File: config.mk
export PLATFORM = ihp-sg13g2
export DESIGN_NAME = dffn_pipe
export DESIGN_NICKNAME = d
export VERILOG_FILES = /design/src/rtl/dffn_pipe.sv
export SDC_FILE = /design/constraint.sdc
export NUM_CORES = 1
export LEC_CHECK = 0
export ABC_AREA = 1
export CORE_UTILIZATION = 63
export DETAILED_ROUTE_END_ITERATION = 10
export DONT_BUFFER_PORTS = 1
export PLACE_DENSITY = 0.82
export SLEW_MARGIN = 25
export SYNTH_ARGS = -nofsm -noshare
export SYNTH_HDL_FRONTEND = slang
export SYNTH_SLANG_ARGS = --single-unit
export TNS_END_PERCENT = 100
File: constraint.sdc
create_clock -name clk -period 1.3 [get_ports clk]
set_input_delay 0.065 -clock clk [delete_from_list [all_inputs] [get_ports clk]]
set_output_delay 0.065 -clock clk [all_outputs]
set_load 0.01 [all_outputs]
File: src/rtl/dffn_pipe.sv
// Falling-edge shift pipeline with per-stage valid, sync reset/set and enable.
// Define DFFN_PIPE_PARITY_EN to add per-stage parity and the PERR output.
module dffn_pipe #(
  parameter int                 WIDTH   = 8,
  parameter int                 DEPTH   = 4,
  parameter logic [WIDTH-1:0]   SET_VAL = {WIDTH{1'b1}},
  localparam int                CW      = $clog2(DEPTH + 1)
) (
  input  logic             clk,
  input  logic             R,
  input  logic             S,
  input  logic             E,
  input  logic [WIDTH-1:0] D,
  input  logic             DV,
  output logic [WIDTH-1:0] Q,
  output logic             QV,
  output logic [CW-1:0]    CNT
`ifdef DFFN_PIPE_PARITY_EN
  ,
  output logic             PERR
`endif
);

  logic [WIDTH-1:0] dat [DEPTH];
  logic [DEPTH-1:0] vld;
  logic [CW-1:0]    cnt;

  // Count tracks popcount of vld: one in at stage 0, one out at the tail.
  always_ff @(negedge clk) begin
    if (!R) begin
      for (int i = 0; i < DEPTH; i++) dat[i] <= '0;
      vld <= '0;
      cnt <= '0;
    end else if (!S) begin
      for (int i = 0; i < DEPTH; i++) dat[i] <= SET_VAL;
      vld <= '1;
      cnt <= CW'(DEPTH);
    end else if (E) begin
      dat[0] <= D;
      vld[0] <= DV;
      for (int i = 1; i < DEPTH; i++) begin
        dat[i] <= dat[i-1];
        vld[i] <= vld[i-1];
      end
      cnt <= cnt + CW'(DV) - CW'(vld[DEPTH-1]);
    end
  end

  assign Q   = dat[DEPTH-1];
  assign QV  = vld[DEPTH-1];
  assign CNT = cnt;

`ifdef DFFN_PIPE_PARITY_EN
  logic [DEPTH-1:0] par;

  always_ff @(negedge clk) begin
    if (!R) begin
      par <= '0;
    end else if (!S) begin
      par <= {DEPTH{^SET_VAL}};
    end else if (E) begin
      par[0] <= ^D;
      for (int i = 1; i < DEPTH; i++) par[i] <= par[i-1];
    end
  end

  assign PERR = QV & ((^Q) != par[DEPTH-1]);
`endif

endmodule

File: ihp-sg13g2_excerpts/config.mk
# Some lines of ihp-sg13g2/config.mk
# The design's config.mk overrides what is set with ?=.
export DONT_USE_CELLS += \
sg13g2_lgcp_1 \
sg13g2_sighold \
sg13g2_slgcp_1 \
sg13g2_dfrbp_2
export CORE_MARGIN ?= 17.5
export PLACE_DENSITY ?= 0.65
export MIN_ROUTING_LAYER    ?= Metal2
export MAX_ROUTING_LAYER    ?= Metal5
File: ihp-sg13g2_excerpts/tech.lef
# Some lines of ihp-sg13g2/lef/sg13g2_tech.lef
LAYER Metal2
  TYPE ROUTING ;
  DIRECTION VERTICAL ;
  PITCH 0.48 ;
  WIDTH 0.20 ;
END Metal2
LAYER Metal3
  TYPE ROUTING ;
  DIRECTION HORIZONTAL ;
  PITCH 0.42 ;
  WIDTH 0.20 ;
END Metal3
LAYER Metal4
  TYPE ROUTING ;
  DIRECTION VERTICAL ;
  PITCH 0.48 ;
  WIDTH 0.20 ;
END Metal4
LAYER Metal5
  TYPE ROUTING ;
  DIRECTION HORIZONTAL ;
  PITCH 0.42 ;
  WIDTH 0.20 ;
END Metal5
# Some lines of ihp-sg13g2/lef/sg13g2_stdcell.lef
SITE CoreSite
  CLASS CORE ;
  SIZE 0.48 BY 3.78 ;
END CoreSite
File: ihp-sg13g2_excerpts/setRC.tcl
# Some lines of ihp-sg13g2/setRC.tcl
# kohm/um and pF/um, for estimates until the routed wires are extracted.
set_layer_rc -layer Metal2 -resistance 2.53519E-03 -capacitance 1.69121E-04
set_layer_rc -layer Metal3 -resistance 1.54329E-03 -capacitance 1.82832E-04
set_layer_rc -layer Metal4 -resistance 6.31424E-04 -capacitance 1.66454E-04
set_layer_rc -layer Metal5 -resistance 6.84051E-04 -capacitance 8.57431E-05
set_wire_rc -signal -resistance 2.07259E-03 -capacitance 1.73072E-04
set_wire_rc -clock -resistance 2.48603E-03 -capacitance 1.44812E-04
File: ihp-sg13g2_excerpts/cells.lib
/* Excerpt of the cell library that the flow read, with its values unchanged. It holds, for a
   selection of cell families, the type with the most instances after synthesis of the first run.
   The tables are samples, cut to their first index points. Other cells, attributes and tables are
   omitted. */
/* ihp-sg13g2/lib/sg13g2_stdcell_typ_1p20V_25C.lib */
library (sg13g2_stdcell_typ_1p20V_25C) {
  delay_model : table_lookup;
  capacitive_load_unit (1,pf);
  leakage_power_unit : "1pW";
  time_unit : "1ns";
  voltage_unit : "1V";
  input_threshold_pct_fall : 50;
  input_threshold_pct_rise : 50;
  nom_temperature : 25;
  nom_voltage : 1.2;
  output_threshold_pct_fall : 50;
  output_threshold_pct_rise : 50;
  slew_lower_threshold_pct_fall : 20;
  slew_lower_threshold_pct_rise : 20;
  slew_upper_threshold_pct_fall : 80;
  slew_upper_threshold_pct_rise : 80;
  operating_conditions (sg13g2_stdcell_typ_1p20V_25C) {
    process : 1;
    temperature : 25;
    voltage : 1.2;
  }
  power_lut_template (passive_POWER_7x1ds1) {
    variable_1 : input_transition_time;
  }
  cell (sg13g2_a21oi_1) {
    area : 9.072;
    cell_leakage_power : 114.477;
    pin (Y) {
      direction : "output";
      function : "!((A1*A2)+B1)";
    }
    pin (A1) {
      direction : "input";
      capacitance : 0.00301392;
    }
    pin (A2) {
      direction : "input";
      capacitance : 0.00304949;
    }
    pin (B1) {
      direction : "input";
      capacitance : 0.00287829;
    }
  }
  cell (sg13g2_dfrbpq_1) {
    area : 48.9888;
    cell_leakage_power : 510.516;
    pin (Q) {
      direction : "output";
      function : "IQ";
    }
    pin (CLK) {
      direction : "input";
      capacitance : 0.00276968;
      internal_power () {
        rise_power (passive_POWER_7x1ds1) {
          index_1 ("0.0186, 0.0966");
          values ( \
            "0.0110468, 0.0106605" \
          );
        }
      }
    }
    pin (D) {
      direction : "input";
      capacitance : 0.00141962;
    }
    pin (RESET_B) {
      direction : "input";
      capacitance : 0.00508666;
    }
    ff (IQ,IQN) {
      clear : "RESET_B'";
      clocked_on : "CLK";
      next_state : "D";
    }
  }
  cell (sg13g2_inv_1) {
    area : 5.4432;
    cell_leakage_power : 63.0032;
    pin (Y) {
      direction : "output";
      function : "!(A)";
    }
    pin (A) {
      direction : "input";
      capacitance : 0.00286745;
    }
  }
  cell (sg13g2_nand2_1) {
    area : 7.2576;
    cell_leakage_power : 81.2456;
    pin (Y) {
      direction : "output";
      function : "!(A*B)";
    }
    pin (A) {
      direction : "input";
      capacitance : 0.00288593;
    }
    pin (B) {
      direction : "input";
      capacitance : 0.00297812;
    }
  }
  cell (sg13g2_o21ai_1) {
    area : 9.072;
    cell_leakage_power : 126.64;
    pin (Y) {
      direction : "output";
      function : "!((A1+A2)*B1)";
    }
    pin (A1) {
      direction : "input";
      capacitance : 0.00337155;
    }
    pin (A2) {
      direction : "input";
      capacitance : 0.0033406;
    }
    pin (B1) {
      direction : "input";
      capacitance : 0.00320963;
    }
  }
}
; After elaboration in Yosys (flattened, before gate mapping)
; Memory sizes are Yosys's and may differ from the RTL's.
; Index checks and enable logic that the tools add are counted.
[classes]
n_bitwise = 8
shifts = 0
addsub = 2
n_reduce_logical = 1
mul = 0
eq_ne = 1
mux = 20
order_cmp = 0
div_mod_pow = 0
[ops]
columns = op, count
row1 = 8-bit two-way mux, 8
row2 = 1-bit two-way mux, 8
row3 = 4-bit two-way mux, 2
row4 = 1-bit OR, 8
row5 = 3-bit two-way mux, 2
row6 = 3-bit by 1-bit adder with 3-bit output, 1
row7 = 3-bit by 1-bit subtractor with 3-bit output, 1
row8 = 2-bit != test (second input constant), 1
row9 = 2-bit AND reduction, 1
[word_totals]
ff_bits = 7
latchBits = 0
mem_bits_ro = 0
mem_count = 1
wordCells = 36
mem_bits_rw = 32
output_inout_bits = 12
input_bits = 13
[memory_table]
columns = name, depth, word_bits, read_ports, rd_ports_with_merged_regs, wr, line
row1 = dat, 4, 8, 4, 0, 4, 24  ; logic [WIDTH-1:0] dat [DEPTH];

; Longest topological paths before layout
; Gate-level depths: netlist of the first run.
[logic_depth]
ltp_word = 5
mapped_depth = 8

; Cells and area after synthesis of the first run, for the excerpt's cell types
[synth_cells_by_type]
columns = cell_type, count, area_um2
row1 = dfrbpq_1, 39, 1910.6
row2 = o21ai_1, 36, 326.6
row3 = a21oi_1, 34, 308.4
row4 = inv_1, 34, 185.1
row5 = nand2_1, 8, 58.1
row6 = types not in the excerpt (14), 29, 310.3
row7 = all cells, 180, 3099.0

==> results of run 1 <==
-- cell usage after synthesis --
| cell | n |
|---|---|
| sg13g2_nand2_2 | 2 |
| sg13g2_o21ai_1 | 36 |
| sg13g2_buf_4 | 2 |
| sg13g2_tiehi | 1 |
| sg13g2_nand2_1 | 8 |
| sg13g2_nor2_1 | 2 |
| sg13g2_dfrbpq_1 | 39 |
| sg13g2_nor2_2 | 4 |
| sg13g2_a21oi_1 | 34 |
| sg13g2_xnor2_1 | 3 |
| sg13g2_inv_4 | 1 |
| sg13g2_a221oi_1 | 3 |
| sg13g2_inv_2 | 2 |
| sg13g2_inv_1 | 34 |
| sg13g2_nand3b_1 | 1 |
| sg13g2_nand2b_1 | 1 |
| sg13g2_nand3_1 | 2 |
| sg13g2_buf_2 | 3 |
| sg13g2_buf_1 | 2 |
-- report_power, final --
part	internal, mW	switching [mW]	total [mW]
logic	0.0586	0.110	0.169
registers	1.73	0.0436	1.78
clock network	0.351	0.461	0.812
total	2.14	0.615	2.76
-- cell type report --
class                      instances  area, sq um
clock buffer                       9          131
clock inverter                    40          218
fill                             200          909
inverter                          36          205
multi-input combinational         96          900
sequential                        39         1910
tie                               39          283
timing repair buffer              16          180
-- per-stage QoR --
| stage | instances | cell area [sq um] | hold slack, ns |
|---|---|---|---|
| after floorplan | 218 | 3370 | 0.268 |
| after global placement | 227 | 3480 | 0.289 |
| after detailed placement | 227 | 3480 | 0.294 |
| after CTS | 275 | 3830 | 0.297 |
| after global routing | 275 | 3830 | 0.319 |
| final | 275 | 3830 | 0.294 |
-- cell families after synthesis --
group,count (synthesis)
compound gates,73
xor+xnor,3
buf+inv,44
flops,39
other cells,1
simple gates,20
-- flip-flops by register name, summed over array words and instances (netlist names) --
register,count
CNT,3
vld,4
dat,32
-- metal layers --
metal   part of all wire [%]  routed length, um  global-route usage, %
Metal4                   5.4                299                  0.447
Metal2                    56               3060                   21.1
Metal5                     0                  0                      0
Metal3                    39               2150                   10.7
-- worst max path at each step --
stage | slack [ns] | cells after the start | to | from
2_1_floorplan | 0.06 | 5 | CNT[0] | S
3_3_place_gp | 0.007 | 5 | dat[2][6] | R
3_5_place_dp | -0.03 | 5 | dat[3][2] | R
4_1_cts | 0.10 | 0 | QV | vld[3]
5_1_grt | 0.06 | 0 | CNT[1] | CNT[1]
6_report | 0.11 | 0 | QV | vld[3]
-- cells in the final DEF (no fill, tap or decap) --
cell type	synthesis	layout
sg13g2_nand2_1	8	8
sg13g2_nand3b_1	1	1
sg13g2_inv_2	2	2
sg13g2_inv_1	34	73
sg13g2_a21oi_1	34	34
sg13g2_a221oi_1	3	3
sg13g2_buf_8	0	3
sg13g2_nor2_1	2	2
sg13g2_xnor2_1	3	3
sg13g2_buf_2	3	4
sg13g2_nand2_2	2	2
sg13g2_nand3_1	2	2
sg13g2_o21ai_1	36	36
sg13g2_tiehi	1	39
sg13g2_nand2b_1	1	1
sg13g2_buf_1	2	8
sg13g2_buf_4	2	10
sg13g2_inv_4	1	1
sg13g2_dfrbpq_1	39	39
sg13g2_nor2_2	4	4
==> impl_metrics.yaml, run 1 <==
finish:
  drive_gt1_share_pct: 9.45
  layout-area-overhead-vs-synth_pct: 23.5
  antenna_cells_inserted: 0
  layout.nets: 289
  finish.utilization_pct: 80.8
critical_path:
  end_kind: "output port"
  crit_required_ns: 1.24
  worstSetupStartpointType: "flop"
  crit-reg2reg-capture: "CNT[2]"
  r2r.worst_path.cells: 7
  timing.setup.critical_path_class: "flop to output port"
  worst_r2r_startpoint: "vld[3]"
  cp_max_fo: 4
  arrival_ns: 1.12
  ff2ff_setup_slack_ns: 0.42
synthesis:
  synth_seq_cells: 39
  yosysTopAreaCellShare_pct: 61.7
  synth-compound-area-share_pct: 21.9
  yosysWarnings: 1
  avgSynthCellArea_sq_um: 17.2
  synth_sequential_area_ratio_pct: 61.7
  netlist_instances: 180
  netlist-cell-type-count: 19
  post_synth_main_area_contributors: "sg13g2_dfrbpq_1 62%, sg13g2_o21ai_1 11%, sg13g2_a21oi_1 10%"
  syn-cell-area_sq_um: 3100
  synth_xor_area_share_pct: 1.41
  post_synthesis_simple_gate_area_fraction_pct: 5.74
  synth_comb_area_leader: "compound AO/OA/AOI/OAI gates"
  synth.largest_area_cell: "sg13g2_dfrbpq_1"
  muxShareOfSynthArea_pct: 0
routing:
  dr_total_vias: 1466
  drt-total-wl_um: 5510
  route.detailed.wl_per_inst_um: 20.0
  number_of_design_rule_violations_left_by_the_first_detailed_router_iteration: 103
  viasPerCell: 5.33
  dr.pass1.iters: 4
  post_detailed_route_count_of_antenna_violating_nets: 0
  post-route-drc-count: 0
sta:
  max_transition_viols_final: 0
  final.setup_skew_ns: 0.0150
  slew_headroom_pct: 91.9
  setup_violations: 0
  finalSetupTns_ns: 0
  fin_ws_ns: 0.112
  grt_setup_unrepaired: "false"
  least_margin_pin_slew_ns: 0.203
  finalHoldViolCount: 0
  drv_fanout: 0
outcome:
  status: "finished, final reports clean"
clocking:
  cts_num_sinks: 39
  clkSlewWorstSetupHoldPaths_ns: 0.04
  resized_cells_post_cts: 0
  clock_tree_from_tritoncts: "done"
  tritoncts.num_buffers: 9
  cts_root_buffer: "sg13g2_buf_4"
  insertion_delay_ns: 0.23
  maximum_level_of_the_cts_h_tree: 3
  cts.hold.buffers_added: 0
  post-cts-setup-buffer-count: 0
  ctsLongestPathBuffers: 2
global_route:
  grt_usage_pct: 7.72
  antenna_found_initial: 0
  maximum_number_of_pins_on_one_net_before_global_route_repair: 9
  grt_pass1_wl_um: 9090
  grt.overflow.total: 0
  via_count_of_the_first_global_routing_pass: 1475
min_path:
  hold_path.startpoint: "vld[2]"
  worst_hold_path.num_cells: 2
  worst_hold_class: "flop to flop"
  hold_path_sink: "vld[3]"
placement:
  total_of_buffers_placed_on_input_and_output_ports: 0
  routabilityCongestion: 0.494
  dp_worst_setup_slack_ns: -0.0318
  place.detailed.hpwl_um: 3840
floorplan:
  fp_rows: 18
  die-area_sq_um: 11100
  effective_utilization_at_floorplan_pct: 65.4
  boundary_pins: 25
  chipWidth_um: 105
  die-height_um: 105
  n_tap_cell: 0
  fp.coreArea_sq_um: 4740
power_and_ir_drop:
  ir_drop_uv: 3620
  power_leakage_nw: 77.4
  pwr_density_cell_nw_per_um2: 721
  p_total_mw: 2.76
job:
  drv_cap: 0
No activity file was read; power rests on OpenSTA's default activity.
==> run 2, diff against run 1 <==
- BUFFER_PORTS_ARGS: default -> -buffer_cell sg13g2_buf_4
- CORE_UTILIZATION: 63 -> 50
- DONT_BUFFER_PORTS: 1 -> default
- PLACE_DENSITY: 0.82 -> 0.71
==> run 2 against run 1 <==
Sequential cell count unchanged; clock power down 4.1%; combinational power up 40%; setup slack worse by 0.057 ns; critical path type unchanged; largest cell class unchanged.
==> impl_metrics.yaml, run 2 (synthesized netlist as in run 1, its figures left out) <==
sta:
  grt_setup_unrepaired: "false"
  hold-worst-slack_ns: 0.287
  least_margin_pin_slew_ns: 0.135
  slew_headroom_pct: 94.6
  finalHoldViolCount: 0
  final.setup_skew_ns: 0.00547
  setup_violations: 0
  max_transition_viols_final: 0
  drv_fanout: 0
power_and_ir_drop:
  p_total_mw: 2.78
  ir_drop_uv: 3300
  pwr_density_cell_nw_per_um2: 651
  power_leakage_nw: 121
finish:
  number_of_flip_flops_under_the_largest_register_name: 32
  antenna_cells_inserted: 0
  drive_gt1_share_pct: 18.0
  regMostFlops: "dat"
  filler_cell_count: 314
  layout-area-overhead-vs-synth_pct: 37.9
  final_common_cell: "sg13g2_inv_1"
  layout.nets: 325
  most-common-layout-cells: "73 x sg13g2_inv_1, 39 x sg13g2_tiehi, 37 x sg13g2_buf_4, 36 x sg13g2_dfrbpq_1, 36 x sg13g2_o21ai_1"
placement:
  place.detailed.hpwl_um: 3720
  total_of_buffers_placed_on_input_and_output_ports: 24
  routabilityCongestion: 0.459
job:
  drv_cap: 0
global_route:
  via_count_of_the_first_global_routing_pass: 1547
  grt.overflow.total: 0
  antenna_found_initial: 0
  maximum_number_of_pins_on_one_net_before_global_route_repair: 9
  grt_usage_pct: 6.35
  grt_pass1_wl_um: 8650
min_path:
  worst_hold_class: "flop to flop"
  hold_path.startpoint: "vld[2]"
  worst_hold_path.num_cells: 2
  hold_path_sink: "vld[3]"
critical_path:
  r2r.worst_path.cells: 7
  crit-reg2reg-capture: "CNT[2]"
  end_kind: "output port"
  timing.critical_path.cells: "buf_4"
  arrival_ns: 1.18
  timing.setup.critical_path_class: "flop to output port"
  worst_r2r_startpoint: "CNT[0]"
  startpoint: "CNT[2]"
  cp_slowest_stage_delay_ns: 0.20
  ff2ff_setup_slack_ns: 0.47
  slowest_stage: "sg13g2_dfrbpq_1"
  worstSetupPathDepth: 1
  worstSetupStartpointType: "flop"
  cp_max_fo: 3
  cp.buffers_inverters: 1
  worst_path_dominant_cell_family: "flip-flops"
  crit_required_ns: 1.24
routing:
  number_of_design_rule_violations_left_by_the_first_detailed_router_iteration: 67
  post-route-drc-count: 0
  dr.pass1.iters: 4
  metal4_length_um: 61
  post_detailed_route_count_of_antenna_violating_nets: 0
  viasPerCell: 4.66
  detailroute.wirelength.metal3_um: 2150
  drt-total-wl_um: 5210
  route.detailed.wl_per_inst_um: 16.8
  wl_metal2_um: 3000
  dr_total_vias: 1448
clocking:
  tritoncts.num_buffers: 9
  insertion_delay_ns: 0.22
  clkSlewWorstSetupHoldPaths_ns: 0.03
  cts_root_buffer: "sg13g2_buf_4"
  ctsLongestPathBuffers: 2
  maximum_level_of_the_cts_h_tree: 3
  cts_num_sinks: 39
  clock_tree_from_tritoncts: "done"
floorplan:
  effective_utilization_at_floorplan_pct: 52.4
  die-height_um: 114
  fp_rows: 20
  die-area_sq_um: 12900
  n_tap_cell: 0
  boundary_pins: 25
  fp.coreArea_sq_um: 5910
  chipWidth_um: 114
outcome:
  status: "finished, final reports clean"
-- run 2: per-layer routing --
layer	share of wire [%]	vias to the layer above	global-route usage (%)
Metal1	-	841	-
Metal2	58	592	17.1
Metal3	41	15	9.19
Metal4	1.2	0	0.113
Metal5	0	-	0
-- run 2: stage by stage --
stage | worst slack (ns) | util (%) | std cells | cell area (sq um) | setup TNS [ns]
floorplan | 0.0629 | - | 218 | 3370 | 0
global placement | -0.0324 | 66.1 | 261 | 3910 | -0.540
detailed placement | -0.0453 | 66.1 | 261 | 3910 | -0.931
CTS | 0.00659 | 72.0 | 309 | 4260 | 0
global route | 0.00358 | 72.3 | 311 | 4270 | 0
finish | 0.0553 | 72.3 | 311 | 4270 | 0
-- run 2: what timing repair did --
item,CTS,global route
endpoints found under the setup margin,1,3
hold buffers,0,0
setup buffers,0,2
resized for setup,1,2
-- run 2: worst min-delay path: cells and delay by family (launching register included) --
family / cells / cell delay [ns]
AOI/OAI and AO/OA: 1 / 0.06
buffers and inverters: 1 / 0.04
DFF: 1 / 0.16
-- run 2: layout make-up --
cell class	instances	area (sq um)	area share [%]
Tie cell	39	283	6.62
Sequential cell	39	1920	44.8
Inverter	36	205	4.80
Clock inverter	40	218	5.09
Multi-Input combinational cell	96	900	21.1
Timing Repair Buffer	52	622	14.6
Clock buffer	9	131	3.06
-- run 2: where the power goes --
part	internal [mW]	switching (mW)
Sequential	1.74	0.0314
Clock	0.350	0.429
Combinational	0.109	0.128
-- run 2: worst max path at each step --
stage                      endpoint  slack, ns
after floorplan              CNT[0]       0.06
after global placement    dat[0][3]      -0.03
after detailed placement  dat[2][7]      -0.05
after CTS                        QV      0.007
after global routing         CNT[2]      0.004
final                        CNT[2]       0.06
==> run 3, diff against run 2 <==
- BUFFER_PORTS_ARGS: -buffer_cell sg13g2_buf_4 -> default
- DONT_BUFFER_PORTS: default -> 1
- PLACE_DENSITY: 0.71 -> 0.66
==> run 3 against run 2 <==
First-iteration DRC count up 15%; utilization down 8.3 points; highest routed layer unchanged; non-clock buffer count down 35; clock skew about the same; combinational power down 33%.
==> impl_metrics.yaml, run 3 (synthesized netlist as in run 1, its figures left out) <==
clocking:
  ctsLongestPathBuffers: 2
  cts_num_sinks: 39
  insertion_delay_ns: 0.22
  cts.hold.buffers_added: 0
  clock_tree_from_tritoncts: "done"
  resized_cells_post_cts: 0
  clkSlewWorstSetupHoldPaths_ns: 0.03
  cts_root_buffer: "sg13g2_buf_4"
  tritoncts.num_buffers: 9
  post-cts-setup-buffer-count: 0
  maximum_level_of_the_cts_h_tree: 3
global_route:
  via_count_of_the_first_global_routing_pass: 1429
  grt-busiest-layer: "Metal2"
  grt_util_metal4_pct: 0
  global_route_metal3_utilization_pct: 9.51
  grt.overflow.total: 0
  grt_pass1_wl_um: 8420
  grt_usage_pct: 6.09
  maximum_number_of_pins_on_one_net_before_global_route_repair: 9
  antenna_found_initial: 0
  grt_use_metal2_pct: 15.6
outcome:
  status: "finished, final reports clean"
placement:
  placement.cell_area_sq_um: 3440
  routabilityCongestion: 0.474
  placed_cells_incl_taps: 228
  place.detailed.hpwl_um: 3710
  total_of_buffers_placed_on_input_and_output_ports: 0
routing:
  wl_metal2_um: 2960
  metal4_length_um: 60
  post-route-drc-count: 0
  detailroute.wirelength.metal3_um: 2260
  dr.pass1.iters: 6
  post_detailed_route_count_of_antenna_violating_nets: 0
  viasPerCell: 4.91
  drt-total-wl_um: 5280
  dr_total_vias: 1355
  route.detailed.wl_per_inst_um: 19.1
  number_of_design_rule_violations_left_by_the_first_detailed_router_iteration: 77
critical_path:
  r2r.worst_path.cells: 7
  end_kind: "output port"
  timing.setup.critical_path_class: "flop to output port"
  crit_required_ns: 1.24
  cp_max_fo: 5
  arrival_ns: 1.12
  worstSetupStartpointType: "flop"
  worstSetupPathDepth: 0
floorplan:
  die-area_sq_um: 12900
  chipWidth_um: 114
  fp_rows: 20
  effective_utilization_at_floorplan_pct: 52.4
  boundary_pins: 25
  fp.coreArea_sq_um: 5910
  die-height_um: 114
  n_tap_cell: 0
finish:
  most-common-layout-cells: "73 x sg13g2_inv_1, 39 x sg13g2_dfrbpq_1, 39 x sg13g2_tiehi, 36 x sg13g2_o21ai_1, 34 x sg13g2_a21oi_1"
  drive_gt1_share_pct: 8.70
  final_common_cell: "sg13g2_inv_1"
  layout.nets: 290
  stdcell_area_sq_um: 3790
  number_of_flip_flops_under_the_largest_register_name: 32
  antenna_cells_inserted: 0
  layout-area-overhead-vs-synth_pct: 22.2
  regMostFlops: "dat"
  layout.cells.non_filler: 276
sta:
  final.setup_skew_ns: 0.00581
  finalHoldViolCount: 0
  slew_headroom_pct: 92.3
  max_transition_viols_final: 0
  grt_setup_unrepaired: "false"
  setup_violations: 0
  least_margin_pin_slew_ns: 0.193
  drv_fanout: 0
power_and_ir_drop:
  ir_drop_uv: 5990
  pwr_density_cell_nw_per_um2: 720
  power_leakage_nw: 145
min_path:
  worst_hold_class: "flop to flop"
  worst_hold_path.num_cells: 2
job:
  drv_cap: 0
==> run 3: changes by cell type in the layout (fill, tap and decap cells not counted), sizes merged <==
cell and delta:
buf -35
==> run 3: layout make-up <==
type | instances | area [sq um]
Fill cell | 333 | 2130
Inverter | 36 | 205
Clock inverter | 40 | 218
Sequential cell | 39 | 1910
Tie cell | 39 | 283
Timing Repair Buffer | 17 | 140
Multi-Input combinational cell | 96 | 900
Clock buffer | 9 | 131
==> run 3: per-layer routing <==
metal | up-vias | share of wire (%)
Metal1 | 775 | -
Metal2 | 570 | 56
Metal3 | 10 | 43
Metal4 | 0 | 1.1
Metal5 | - | 0
==> run 3: path summary, 6_finish.rpt <==
check | startpoint | end | slack [ns]
hold / removal | dat[0][5] | dat[0][5] | 0.30
setup / recovery | CNT[1] | CNT[1] | 0.12
setup reg to reg | vld[3] | CNT[2] | 0.35
hold reg to reg | dat[0][5] | dat[0][5] | 0.30
==> run 3: through the flow <==
step           util [%]  worst slack, ns  hold WS, ns  setup TNS, ns  power (mW)
6_report           64.0            0.117        0.299              0        2.73
5_1_grt            64.0           0.0723        0.315              0        2.88
4_1_cts            64.0            0.102        0.301              0        2.73
3_5_place_dp       58.2          -0.0986        0.292         -0.690        2.07
3_3_place_gp       58.1          0.00604        0.287              0        2.07
2_1_floorplan         -           0.0629        0.268              0        2.03
==> run 3: report_power, final <==
group / switching, mW / internal, mW / total, mW
registers: 0.0418 / 1.73 / 1.78
logic: 0.106 / 0.0521 / 0.158
clock network: 0.442 / 0.350 / 0.792
